===== src/rtl/eth_tx_serializer_if.sv =====
// eth_tx_serializer_if: controller-side inputs and RMII pin outputs of eth_tx_serializer.
// The statistics signals exist only when ETH_TX_STATS_EN is defined.
interface eth_tx_serializer_if;
  logic [3:0]  Tx_Ctrl_FSM_State;
  logic        Tx_En;
  logic        Crc_En;
  logic [47:0] Dest_Addr;
  logic [47:0] Src_Addr;
  logic [15:0] Len_Type;
  logic [7:0]  Fifo_Data;
  logic [1:0]  Txd;
  logic        Txd_En;
`ifdef ETH_TX_STATS_EN
  logic [15:0] Frame_Cnt;
  logic [10:0] Last_Len;
`endif

  modport master (
    output Tx_Ctrl_FSM_State, Tx_En, Crc_En, Dest_Addr, Src_Addr, Len_Type, Fifo_Data,
    input  Txd, Txd_En
`ifdef ETH_TX_STATS_EN
    , input Frame_Cnt, Last_Len
`endif
  );

  modport slave (
    input  Tx_Ctrl_FSM_State, Tx_En, Crc_En, Dest_Addr, Src_Addr, Len_Type, Fifo_Data,
    output Txd, Txd_En
`ifdef ETH_TX_STATS_EN
    , output Frame_Cnt, Last_Len
`endif
  );
endinterface


===== src/rtl/eth_tx_serializer.sv =====
// eth_tx_serializer: RMII transmit datapath. Turns the controller state into one dibit
// per clock (preamble, SFD, header, payload, pad, FCS), keeps the running CRC-32 and
// drives registered TXD/TX_EN. Optional ETH_TX_STATS_EN adds Frame_Cnt/Last_Len.
module eth_tx_serializer #(
  parameter int unsigned pPreamble_Dibits = 28,
  parameter int unsigned pSFD_Dibits      = 4,
  parameter int unsigned pFCS_Dibits      = 16
) (
  input  logic              Clk,
  input  logic              Rst_n,
  eth_tx_serializer_if.slave bus
);
  typedef enum logic [3:0] {
    ST_IDLE     = 4'd0,
    ST_PREAMBLE = 4'd1,
    ST_SFD      = 4'd2,
    ST_DEST     = 4'd3,
    ST_SRC      = 4'd4,
    ST_LEN_TYPE = 4'd5,
    ST_DATA     = 4'd6,
    ST_PAD      = 4'd7,
    ST_FCS      = 4'd8
  } tx_state_e;

  localparam logic [31:0] CRC_POLY = 32'hEDB88320;

  tx_state_e   state;
  tx_state_e   state_d;
  logic [7:0]  idx;
  logic [7:0]  idx_r;
  logic [7:0]  byte_r;
  logic [31:0] crc;
  logic [31:0] crc_next;
  logic [47:0] addr_sel;
  logic [1:0]  nd;
  logic        crc_upd;

  function automatic logic [31:0] crc_step(input logic [31:0] c, input logic b);
    return (c >> 1) ^ ((c[0] ^ b) ? CRC_POLY : '0);
  endfunction

  // Decode controller state; unknown codes behave as IDLE
  always_comb begin
    if (bus.Tx_Ctrl_FSM_State > 4'd8) state = ST_IDLE;
    else                              state = tx_state_e'(bus.Tx_Ctrl_FSM_State);
  end

  // Dibit index: restarts on state change, wraps 0..3 in DATA, saturates elsewhere
  always_comb begin
    idx = '0;
    if (state == state_d) begin
      if (state == ST_DATA)    idx = {6'd0, idx_r[1:0] + 2'd1};
      else if (idx_r != '1)    idx = idx_r + 8'd1;
      else                     idx = idx_r;
    end
  end

  // Next dibit; header fields go byte by byte, LSB dibit first within each byte
  always_comb begin
    nd       = 2'b00;
    addr_sel = (state == ST_SRC) ? bus.Src_Addr : bus.Dest_Addr;
    unique case (state)
      ST_PREAMBLE: if (32'(idx) < pPreamble_Dibits) nd = 2'b01;
      ST_SFD:      if (32'(idx) < pSFD_Dibits)
                     nd = (32'(idx) == pSFD_Dibits - 1) ? 2'b11 : 2'b01;
      // byte b = idx/4 sits at bits 8*(5-b); dibit j adds 2*j
      ST_DEST,
      ST_SRC:      if (idx < 8'd24)
                     nd = addr_sel[{3'(3'd5 - idx[4:2]), idx[1:0], 1'b0} +: 2];
      ST_LEN_TYPE: if (idx < 8'd8)
                     nd = bus.Len_Type[{~idx[2], idx[1:0], 1'b0} +: 2];
      ST_DATA:     nd = (idx[1:0] == 2'd0) ? bus.Fifo_Data[1:0] : byte_r[{idx[1:0], 1'b0} +: 2];
      ST_FCS:      if (32'(idx) < pFCS_Dibits) nd = ~crc[{idx[3:0], 1'b0} +: 2];
      default:     nd = 2'b00;
    endcase
  end

  // Two reflected CRC steps per cycle, nd[0] first; only header/payload/pad states feed it
  always_comb begin
    crc_next = crc_step(crc_step(crc, nd[0]), nd[1]);
    crc_upd  = bus.Crc_En && (state inside {ST_DEST, ST_SRC, ST_LEN_TYPE, ST_DATA, ST_PAD});
  end

  // State history, dibit index and payload byte latch
  always_ff @(posedge Clk or negedge Rst_n) begin
    if (!Rst_n) begin
      state_d <= ST_IDLE;
      idx_r   <= '0;
      byte_r  <= '0;
    end else begin
      state_d <= state;
      idx_r   <= idx;
      if (state == ST_DATA && idx[1:0] == 2'd0) byte_r <= bus.Fifo_Data;
    end
  end

  // Running CRC: preset in IDLE, held through FCS
  always_ff @(posedge Clk or negedge Rst_n) begin
    if (!Rst_n)                crc <= '1;
    else if (state == ST_IDLE) crc <= '1;
    else if (crc_upd)          crc <= crc_next;
  end

  // Registered RMII pins
  always_ff @(posedge Clk or negedge Rst_n) begin
    if (!Rst_n) begin
      bus.Txd    <= '0;
      bus.Txd_En <= 1'b0;
    end else begin
      bus.Txd    <= bus.Tx_En ? nd : 2'b00;
      bus.Txd_En <= bus.Tx_En;
    end
  end

`ifdef ETH_TX_STATS_EN
  logic [12:0] dib_cnt;
  logic        aborted;
  logic        frame_done;

  assign frame_done = (state_d == ST_FCS) && (state == ST_IDLE);

  // Frame statistics: dibits counted from DEST onward, published on FCS->IDLE unless Tx_En dropped
  always_ff @(posedge Clk or negedge Rst_n) begin
    if (!Rst_n) begin
      bus.Frame_Cnt <= '0;
      bus.Last_Len  <= '0;
      dib_cnt       <= '0;
      aborted       <= 1'b0;
    end else begin
      if (frame_done && !aborted) begin
        bus.Frame_Cnt <= bus.Frame_Cnt + 16'd1;
        bus.Last_Len  <= dib_cnt[12:2];
      end
      if (state == ST_IDLE) begin
        dib_cnt <= '0;
        aborted <= 1'b0;
      end else begin
        if (state inside {ST_DEST, ST_SRC, ST_LEN_TYPE, ST_DATA, ST_PAD, ST_FCS})
          dib_cnt <= dib_cnt + 13'd1;
        if (!bus.Tx_En) aborted <= 1'b1;
      end
    end
  end
`endif
endmodule

===== src/flat_wrapper.sv =====
// flat-port wrapper written by rule: the top's interface ports become plain ports
module eth_tx_serializer_flat 
#(
  parameter int unsigned pPreamble_Dibits = 28,
  parameter int unsigned pSFD_Dibits      = 4,
  parameter int unsigned pFCS_Dibits      = 16
)
  (Clk, Rst_n, bus_Tx_Ctrl_FSM_State, bus_Tx_En, bus_Crc_En, bus_Dest_Addr, bus_Src_Addr, bus_Len_Type, bus_Fifo_Data, bus_Txd, bus_Txd_En);
  eth_tx_serializer_if bus_i ();
  input  logic Clk;
  input  logic Rst_n;
  input wire logic [$bits(bus_i.Tx_Ctrl_FSM_State)-1:0] bus_Tx_Ctrl_FSM_State;
  input wire logic [$bits(bus_i.Tx_En)-1:0] bus_Tx_En;
  input wire logic [$bits(bus_i.Crc_En)-1:0] bus_Crc_En;
  input wire logic [$bits(bus_i.Dest_Addr)-1:0] bus_Dest_Addr;
  input wire logic [$bits(bus_i.Src_Addr)-1:0] bus_Src_Addr;
  input wire logic [$bits(bus_i.Len_Type)-1:0] bus_Len_Type;
  input wire logic [$bits(bus_i.Fifo_Data)-1:0] bus_Fifo_Data;
  output wire logic [$bits(bus_i.Txd)-1:0] bus_Txd;
  output wire logic [$bits(bus_i.Txd_En)-1:0] bus_Txd_En;
  assign bus_i.Tx_Ctrl_FSM_State = bus_Tx_Ctrl_FSM_State;
  assign bus_i.Tx_En = bus_Tx_En;
  assign bus_i.Crc_En = bus_Crc_En;
  assign bus_i.Dest_Addr = bus_Dest_Addr;
  assign bus_i.Src_Addr = bus_Src_Addr;
  assign bus_i.Len_Type = bus_Len_Type;
  assign bus_i.Fifo_Data = bus_Fifo_Data;
  assign bus_Txd = bus_i.Txd;
  assign bus_Txd_En = bus_i.Txd_En;
  eth_tx_serializer #(.pPreamble_Dibits(pPreamble_Dibits), .pSFD_Dibits(pSFD_Dibits), .pFCS_Dibits(pFCS_Dibits)) u_core (.Clk(Clk), .Rst_n(Rst_n), .bus(bus_i));
endmodule

===== config.mk =====
export PLATFORM = asap7
export DESIGN_NAME = eth_tx_serializer_flat
export DESIGN_NICKNAME = d
export VERILOG_FILES = /design/src/rtl/eth_tx_serializer_if.sv /design/src/rtl/eth_tx_serializer.sv /design/src/flat_wrapper.sv
export SDC_FILE = /design/constraint.sdc
export NUM_CORES = 1
export LEC_CHECK = 0
export BUFFER_PORTS_ARGS = -buffer_cell BUFx4_ASAP7_75t_R
export CORE_ASPECT_RATIO = 0.5
export CORE_MARGIN = 0.5
export CORE_UTILIZATION = 33
export CORNER = TC
export CTS_CLUSTER_SIZE = 24
export DETAILED_ROUTE_END_ITERATION = 10
export PLACE_DENSITY = 0.52
export SLEW_MARGIN = 20
export SYNTH_ARGS = -nofsm -noshare
export SYNTH_HDL_FRONTEND = slang
export SYNTH_SLANG_ARGS = --single-unit

===== constraint.sdc =====
# times in ps, capacitances in fF
create_clock -name Clk -period 1365 [get_ports Clk]
set_input_delay 273 -clock Clk [delete_from_list [all_inputs] [get_ports Clk]]
set_output_delay 273 -clock Clk [all_outputs]
set_load 1 [all_outputs]

==> run metrics, run 1 <==
first-pass GRT wire length=3.34 mm; pre-CTS setup slack=358 ps; CP Cell Sequence=BUFx4 > INVx1 > AOI21x1 > OR3x1 > INVx1 > OA211x2 > OA21x2 > OR4x1 > AO221x1 > XOR2x2 > XOR2x2 > XOR2x2 > AOI21x1; static leakage=75.2 nW; share of the synthesized area in the top cell type=26.7%; share of cells above drive strength 1=43.7%; commonest non-fill, non-tap cell in the layout=BUFx4; FMAX=1040 MHz; post-CTS resize count=0; FP Rows=39; r2r endpoint=u_core.crc[23]; CP Capture Type=register; drt pass-1 iters=4; largest net degree at the start of global routing=54; P&R area growth vs syn=20.9%; Cells on Worst Hold Path=1; Slew HR=27.1%; post-DR wirelength/cell=2.70 um; yosys warns=1; total grt overflow=0; DRC viols=0; Post-CTS Hold Buffers=0; Tmin final=959 ps; crit start category=primary input; R2R depth=13; r2r setup slk=588 ps; syn avg cell area=0.128 um^2; Tcrit/Tclk final=70.2%; Layout Nets=862; worst slew pin tran=233 ps; Boundary Pins=131; max cap viols=0; H-tree levels=2; setup TNS=0 ps; worst-path fanout max=21; VDD IR max=0.549 mV; Min Hold Slack=60.0 ps; drt first-iter violations=213; CTS max path bufs=2; # diodes=0; GPL Wtd Cong=0.578; status=completed; Seq cells post-synth=53; most frequent cells in the layout=BUFx4, AND2x2, DFFASRHQNx1, TIEHIx1, AOI21x1; later-pin clock latency in the skew report=53 ps; Post-Syn Area=75.3 um^2; RSZ-0062 raised after global routing=no; PwrDens=1520 nW/um^2; Clock Skew=4.16 ps; Vias=6530; Setup Crit Path Kind=in2reg; reg2reg start=u_core.idx_r[0]; final setup margin=406 ps; Top delay family on crit path=compound AO/OA/AOI/OAI gates; top cell type by total area after synthesis=DFFASRHQNx1; final WL=2.19 mm; Arrival @ worst endpoint=990 ps; Core Box Area=224 um^2; hold path start=u_core.crc[2]; clk slew on worst S/H paths=22 ps; Final Hold Violating Endpoints=0; register area share after synthesis=26.7%; Die Ht=11.7 um; Sink Count=53; Slew Viols, Final=0; antenna-violating nets left=0; Post-Syn Instances=590; Port Buffer Count=130; Finished Layout Cells=813; DP Wirelength=1.57 mm; die area=261 um^2; TritonCTS clock tree=done; Worst Hold Class=reg2reg; CP dominant cell by count=XOR2x2; Root Driver=BUFx8; worst endpoint required time=1396 ps; GRT Overall Usage=10.1%; DP Cell Count=805; max incr delay on CP=108 ps; Initial Utilization=33.6%; synth unique cells=44; final setup fails=0; ys async rst share=100%; slowest CP cell=INVx1; vias in the first global route=6028; hold endpoint=u_core.crc[0]; vias per cell=8.03; post-CTS setup buffer count=0; Num CTS Buffers=5; Area contributors post-synth=DFFASRHQNx1, AOI21x1, AND2x2, AND3x1, AO21x1; Die Span X=22.4 um; power consumption=0.000138 W; Main synth FF type=DFFASRHQNx1; buffers plus inverters on the worst setup path=3
==> power by group <==
group / total, W / internal [W] / switching [W]
Combinational: 0.0000570 / 0.0000302 / 0.0000268
Clock: 0.0000336 / 0.0000160 / 0.0000176
Sequential: 0.0000477 / 0.0000431 / 0.00000461
==> worst max-delay path by stage <==
stage | depth (start not counted) | endpoint | slack [ps] | from
floorplan | 15 | u_core.crc[8] | 585 | bus_Tx_Ctrl_FSM_State[1]
global placement | 13 | u_core.crc[20] | 376 | bus_Tx_Ctrl_FSM_State[3]
detailed placement | 13 | u_core.crc[20] | 358 | bus_Tx_Ctrl_FSM_State[3]
CTS | 13 | u_core.crc[23] | 416 | bus_Tx_Ctrl_FSM_State[3]
global route | 13 | u_core.crc[23] | 386 | bus_Tx_Ctrl_FSM_State[3]
finish | 13 | u_core.crc[23] | 406 | bus_Tx_Ctrl_FSM_State[3]
==> registers in the layout (all words and copies together), names as in the netlist <==
name / flops
u_core.state_d: 4
u_core.idx_r: 8
u_core.crc: 32
u_core.bus.Txd_En: 1
u_core.bus.Txd: 2
u_core.byte_r: 6
==> final cells by class <==
| type | instances | area, um^2 |
|---|---|---|
| tie cells | 53 | 2.32 |
| repair buffers | 136 | 13.8 |
| clock buffers | 6 | 1.05 |
| flip-flops and latches | 53 | 20.1 |
| well taps | 78 | 2.27 |
| clock inverters | 2 | 0.423 |
| multi-input cells | 455 | 49.8 |
| fillers | 1187 | 133 |
| inverters | 30 | 1.33 |
==> stage by stage <==
step,instance area (um^2),util [%]
2_1_floorplan,77.6,-
3_3_place_gp,89.6,40.0
3_5_place_dp,89.6,40.0
4_1_cts,91.1,40.7
5_1_grt,91.1,40.7
6_report,91.1,40.7
==> per-layer routing <==
| layer | up-vias | global-route usage (%) | wire length [um] |
|---|---|---|---|
| M7 | - | 0 | 0 |
| M6 | 0 | 0 | 0 |
| M5 | 0 | 1.47 | 50 |
| M4 | 99 | 2.00 | 176 |
| M3 | 411 | 18.8 | 980 |
| M2 | 3618 | 26.9 | 986 |
| M1 | 2402 | - | - |
==> cell families (layout without fill, tap and decap cells) <==
group           count (synthesis)  count (layout)  share of synthesized area, %
flops                          53              53                          26.7
buf+inv                        81             174                          7.16
simple gates                  233             233                          28.9
other cells                     1              53                        0.0581
compound gates                196             196                          31.7
xor+xnor                       26              26                          5.55
==> cell usage after synthesis (all sizes together), types with 5 or more instances <==
library cell  count
AND2             61
DFFASRHQN        53
BUF              51
AOI21            47
AND3             40
AO21             40
NAND2            32
INV              30
OA211            26
OA21             24
OR3              21
OR2              20
XNOR2            17
AO221            16
OR4              14
AND4             12
AND5             12
NOR2             10
AO32              9
XOR2              9
OA31              7
OAI21             6
OR5               5
==> worst register-to-register path, stage delays in order, from the launching register on <==
cell	delay (ps)
DFFASRHQNx1	90
OR4x2	45
NOR2x1	30
AOI22x1	50
OR3x1	94
INVx1	111
OA211x2	83
OA21x2	26
OR4x1	42
AO221x1	37
XOR2x2	43
XOR2x2	60
XOR2x2	34
AOI21x1	12
Power figures use the tool's default switching activity.
==> run 2, diff against run 1 <==
- ABC_AREA: not set -> 1
- PLACE_DENSITY: 0.52 -> 0.51
- clock period: 1365 -> 1000 ps (I/O delays scaled with it)
==> run 2 against run 1 <==
Effect of this change:
- non-clock buffer count stayed put
- synthesized area is 23% higher
- die area is 22% higher
- critical path depth is 5 higher
- sequential cell count is 2 higher
- wire length is 12% higher
- sequential share of layout area is 2.9 points lower
- total power is 66% higher
- global-route usage is 0.63 points lower
- first-iteration DRC count is 46% lower
- core utilization is 0.96 points lower
- highest routed layer unchanged
==> run metrics, run 2 <==
Largest register FFs=32 (unchanged); r2r setup slk=289 ps (-300 ps); vias in the first global route=7297 (+21%); synth unique cells=28 (-36%); Pint=0.000129 W (+45%); register area share after synthesis=22.5% (-4.2 points); post-DR wirelength/cell=2.38 um (-12%); Root Driver=BUFx8; share of cells above drive strength 1=23.1% (-21 points); post-placement cell area=108 um^2 (+20%); crit path to=u_core.crc[30]; final setup fails=0 (unchanged); Slew Viols, Final=0 (unchanged); Seq cells post-synth=55 (+3.8%); Vias=7513 (+15%); yosys warns=1 (unchanged); FMAX=1230 MHz; Clock Skew=4.44 ps (+0.271 ps); die area=318 um^2 (+22%); max cap viols=0 (unchanged); Top Registers=u_core.crc x32, u_core.byte_r x8, u_core.idx_r x8; Boundary Pins=131 (unchanged); Setup Crit Path Kind=in2reg; Finished Layout Cells=1034 (+27%); Tcrit/Tclk final=81.4%; total grt overflow=0 (unchanged); Area contributors post-synth=DFFASRHQNx1, AOI21x1, OAI21x1, NAND2x1, NOR2x1; Tmin final=814 ps; Core Box Area=275 um^2 (+23%); post-route cell area=109 um^2 (+20%); top cell type by total area after synthesis=DFFASRHQNx1; share of the synthesized area in the top cell type=22.5% (-4.2 points); syn avg cell area=0.116 um^2 (-8.8%); Worst Hold Class=reg2reg; Post-Syn Instances=797 (+35%); CP Capture Type=register; power consumption=0.000230 W (+66%); commonest cells in the netlist=AOI21x1, NAND2x1, OAI21x1, INVx1, NOR2x1; final WL=2.46 mm (+12%); GRT Overall Usage=9.44% (-0.63 points); DRC viols=0 (unchanged); FP Rows=43 (+10%); most frequent cell after synthesis=AOI21x1; clk slew on worst S/H paths=23 ps (about the same); Num CTS Buffers=5 (unchanged); TritonCTS clock tree=done; static leakage=84.6 nW (+13%); post-CTS setup buffer count=0 (unchanged); Post-CTS Hold Buffers=0 (unchanged); drt pass-1 iters=3 (-1); FILL cells=1434 (+21%); CTS max path bufs=2 (unchanged); Clock power frac=20.5% (-3.8 points); Final Hold Violating Endpoints=0 (unchanged); P&R area growth vs syn=17.5%; DP Wirelength=1.88 mm (+19%); Port Buffer Count=130 (unchanged); Top reg by flops=u_core.crc; H-tree levels=2 (unchanged); RSZ-0062 raised after global routing=no; first-pass GRT wire length=3.76 mm (+13%); largest net degree at the start of global routing=56 (+3.7%); Net Sw Power=0.000100 W (+100%); reg2reg start=u_core.idx_r[0]; vias per cell=7.27 (-9.5%); worst slew pin tran=231 ps (-2.20 ps); worst endpoint required time=1036 ps (-360 ps); GPL Wtd Cong=0.572 (-1.0%); sequential share of power=30.8% (-3.7 points); antenna-violating nets left=0 (unchanged); CP startpoint=bus_Tx_Ctrl_FSM_State[3]; later-pin clock latency in the skew report=53 ps (about the same); commonest non-fill, non-tap cell in the layout=BUFx4; Arrival @ worst endpoint=850 ps (-140 ps); VDD IR max=0.600 mV (+9.3%); worst-path fanout max=43 (+100%); # diodes=0 (unchanged); drt first-iter violations=116 (-46%); r2r endpoint=u_core.crc[30]; Die Span X=24.7 um (+10%); switching portion of total power=43.6% (+8.2 points); Sink Count=55 (+3.8%); ys async rst share=100% (unchanged); Post-Syn Area=92.8 um^2 (+23%); Layout Nets=1075 (+25%); Initial Utilization=33.8% (+0.16 points); post-CTS resize count=0 (unchanged); status=completed; Slew HR=27.7% (+0.69 points); setup TNS=0 ps (unchanged); Main synth FF type=DFFASRHQNx1; DP Cell Count=1026 (+27%); crit start category=primary input; Die Ht=12.9 um (+10%); R2R depth=18 (+5); Min Hold Slack=62.5 ps (+2.44 ps); combinational power share=48.7% (+7.5 points); most frequent cells in the layout=BUFx4, AOI21x1, NAND2x1; PwrDens=2110 nW/um^2 (+39%)
==> run 2: cell count changes in the layout (fill, tap and decap cells not counted), sizes merged, moves of 20 or more <==
| cell | delta |
|---|---|
| AND2 | -36 |
| AO21 | +20 |
| AOI21 | +65 |
| INV | +64 |
| NAND2 | +78 |
| NAND3 | +24 |
| NOR2 | +59 |
| OA211 | -26 |
| OAI21 | +81 |
| OR2 | -20 |
==> run 2: area by class of cell <==
class / count / area [um^2] / share of cell area (%)
Clock buffer: 6 / 1.05 / 0.963
Multi-Input combinational cell: 601 / 63.9 / 58.6
Clock inverter: 2 / 0.233 / 0.214
Sequential cell: 55 / 20.8 / 19.1
Tie cell: 55 / 2.41 / 2.21
Inverter: 93 / 4.21 / 3.87
Tap cell: 86 / 2.51 / 2.30
Timing Repair Buffer: 136 / 13.9 / 12.7
==> run 2: cell families after synthesis <==
logic type	Yosys count	share of synthesized area (%)
xor gates and xnor gates	7	1.21
AOI/OAI and AO/OA	299	36.0
DFF	55	22.5
buffers and inverters	140	8.61
and+or+nand+nor	295	31.6
other	1	0.0471
==> run 2: layer usage <==
layer / wire length, um / up-vias / track usage (%)
M2: 1050 / 4108 / 23.1
M3: 1100 / 341 / 17.8
M6: 0 / 0 / 0
M4: 143 / 162 / 2.02
M7: 0 / - / 0
M5: 164 / 0 / 3.26
M1: - / 2902 / -
==> run 2: how the worst min path moves through the flow <==
stage | start | to | slack [ps] | depth (start not counted)
final | u_core.crc[15] | u_core.crc[13] | 62 | 1
after global routing | u_core.crc[5] | u_core.crc[3] | 66 | 1
after CTS | u_core.crc[15] | u_core.crc[13] | 64 | 1
after detailed placement | u_core.crc[15] | u_core.crc[13] | 64 | 1
after global placement | u_core.crc[15] | u_core.crc[13] | 62 | 1
after floorplan | u_core.crc[5] | u_core.crc[3] | 60 | 1
==> run 2: per-stage QoR <==
stage | utilization [%] | setup slack [ps]
detailed placement | 39.2 | 149
finish | 39.7 | 186
floorplan | - | 347
global route | 39.7 | 162
global placement | 39.2 | 152
CTS | 39.7 | 209
==> run 2: power by group through the flow <==
stage | Sequential (W) | Combinational (W) | Clock, W
global route | 0.0000711 | 0.000118 | 0.0000495
CTS | 0.0000707 | 0.000112 | 0.0000481
floorplan | 0.0000703 | 0.0000894 | 0
detailed placement | 0.0000722 | 0.000112 | 0
finish | 0.0000707 | 0.000112 | 0.0000470
global placement | 0.0000722 | 0.000111 | 0
==> run 2: worst max-delay path: stages <==
cell and delay, ps:
BUFx4 28, INVx2 20, NAND2x1 18, XOR2x2 41, NOR2x2 19, NAND2x2 54
NOR2x2 62, BUFx6f 49, NAND2x1 32, AOI21x1 17, OAI21x1 25, AOI21x1 16
NOR2x1 15, NOR2x1 20, NAND3x1 75, NAND2x2 61, AO21x1 39, AOI21x1 12
==> run 3, diff against run 2 <==
- ABC_AREA: 1 -> 0
- PLACE_DENSITY: 0.51 -> 0.52
- clock period: 1000 -> 830 ps (I/O delays scaled with it)
==> run 3 against run 2 <==
Effect of this change:
- sequential share of layout area up 2.7 points
- die area down 18%
- core utilization up 1.4 points
- hold slack worse by 1.6 ps
- sequential power up 11%
- wire length down 9.0%
- register-to-register slack worse by 120 ps
- largest cell class unchanged
- highest routed layer unchanged
==> run metrics, run 3 (same netlist as run 1, synthesis figures left out) <==
later-pin clock latency in the skew report=51 ps (-2 ps); Num CTS Buffers=5 (unchanged); clk slew on worst S/H paths=21 ps (-3 ps); final WL=2.24 mm (-9.0%); drt first-iter violations=194 (+67%); worst slew pin tran=233 ps (+1.40 ps); Top reg by flops=u_core.crc; final setup fails=0 (unchanged); P&R area growth vs syn=22.1%; CP Capture Type=register; Post-CTS Hold Buffers=0 (unchanged); vias per cell=8.10 (+11%); crit start category=primary input; Sink Count=53 (-3.6%); Slew HR=27.3% (-0.44 points); Setup Crit Path Kind=in2reg; Port Buffer Count=130 (unchanged); Worst Hold Class=reg2reg; share of cells above drive strength 1=44.4% (+21 points); Layout Nets=871 (-19%); RSZ-0062 raised after global routing=no; setup TNS=0 ps (unchanged); Die Ht=11.7 um (-9.1%); post-CTS resize count=0 (unchanged); worst endpoint required time=860 ps (-176 ps); VDD IR max=0.814 mV (+36%); H-tree levels=2 (unchanged); FP Rows=39 (-9.3%); post-placement cell area=90.5 um^2 (-16%); total grt overflow=0 (unchanged); Boundary Pins=131 (unchanged); GRT Overall Usage=10.2% (+0.77 points); largest net degree at the start of global routing=54 (-3.6%); post-CTS setup buffer count=0 (unchanged); Initial Utilization=33.6% (-0.16 points); Largest register FFs=32 (unchanged); antenna-violating nets left=0 (unchanged); # diodes=0 (unchanged); static leakage=76.8 nW (-9.2%); commonest non-fill, non-tap cell in the layout=BUFx4; Clock Skew=3.38 ps (-1.06 ps); Vias=6657 (-11%); TritonCTS clock tree=done; worst-path fanout max=21 (-51%); fin util=41.1% (+1.4 points); status=completed; Arrival @ worst endpoint=760 ps (-90 ps); DRC viols=0 (unchanged); Tcrit/Tclk final=88.0%; die area=261 um^2 (-18%); drt pass-1 iters=4 (+1); DP Wirelength=1.65 mm (-12%); Tmin final=730 ps; CP Cell Sequence=BUFx4 > INVx1 > OR4x1 > AOI22x1 > OR3x1 > INVx1 > OA211x2 > OA21x2 > OR4x1 > AO221x1 > XOR2x2 > XOR2x2 > XOR2x2 > AOI21x1; Root Driver=BUFx8; max cap viols=0 (unchanged); Min Hold Slack=60.9 ps (-1.58 ps); Final Hold Violating Endpoints=0 (unchanged); max incr delay on CP=75 ps (about the same); Slew Viols, Final=0 (unchanged); vias in the first global route=6017 (-18%); PwrDens=2490 nW/um^2 (+18%); Die Span X=22.4 um (-9.5%); FMAX=1370 MHz; Top Registers=u_core.crc x32, u_core.idx_r x8, u_core.byte_r x6; most frequent cells in the layout=BUFx4, AND2x2, DFFASRHQNx1, TIEHIx1, AOI21x1; Core Box Area=224 um^2 (-18%); GPL Wtd Cong=0.579 (+1.2%); CTS max path bufs=2 (unchanged); CP dominant cell by count=XOR2x2; first-pass GRT wire length=3.35 mm (-11%); slowest CP cell=OA211x2; post-route cell area=92.0 um^2 (-16%); post-DR wirelength/cell=2.72 um (+14%); r2r setup slk=169 ps (-120 ps)
-- run 3: per-layer routing --
| metal | GRT usage (%) | up-vias | wire (um) |
|---|---|---|---|
| M1 | - | 2420 | - |
| M2 | 27.1 | 3776 | 988 |
| M3 | 19.0 | 367 | 1020 |
| M4 | 1.89 | 94 | 175 |
| M5 | 1.86 | 0 | 56 |
| M6 | 0 | 0 | 0 |
| M7 | 0 | - | 0 |
-- run 3: final cells by class --
| cell class | count | area [um^2] |
|---|---|---|
| tie | 53 | 2.32 |
| timing repair buffer | 145 | 14.7 |
| clock inverter | 2 | 0.423 |
| clock buffer | 6 | 1.05 |
| fill | 1131 | 132 |
| multi-input combinational | 455 | 49.8 |
| tap | 78 | 2.27 |
| sequential | 53 | 20.1 |
| inverter | 30 | 1.33 |
-- run 3: worst max-delay path: cells and delay by family --
family                    cells  cell delay, ps
xor gates and xnor gates      3             133
and+or+nand+nor               3             129
AOI/OAI and AO/OA             5             196
buffers and inverters         3             129
-- run 3: where the power goes --
group	leakage [nW]	switching [W]	internal (W)
Combinational	65.3	0.0000445	0.0000509
Clock	1.69	0.0000281	0.0000263
Sequential	9.79	0.00000776	0.0000709
-- run 3: stage by stage --
stage                     cells  setup WS (ps)  total power, W
after floorplan             642            157        0.000149
after global placement      814           61.6        0.000176
after detailed placement    814           46.8        0.000176
after CTS                   822            104        0.000230
after global routing        822           84.3        0.000237
final                       822           99.6        0.000229
-- run 3: path summary, 6_finish.rpt --
check                                              start          endpoint  cells after the start
worst min-delay path                       u_core.crc[2]     u_core.crc[0]                      1
min in group asynchronous                          Rst_n  u_core.byte_r[3]                      1
max in group asynchronous                          Rst_n     u_core.crc[1]                      1
worst max-delay path            bus_Tx_Ctrl_FSM_State[2]    u_core.crc[29]                     14
worst min register to register             u_core.crc[2]     u_core.crc[0]                      1
worst max register to register           u_core.idx_r[0]    u_core.crc[29]                     13
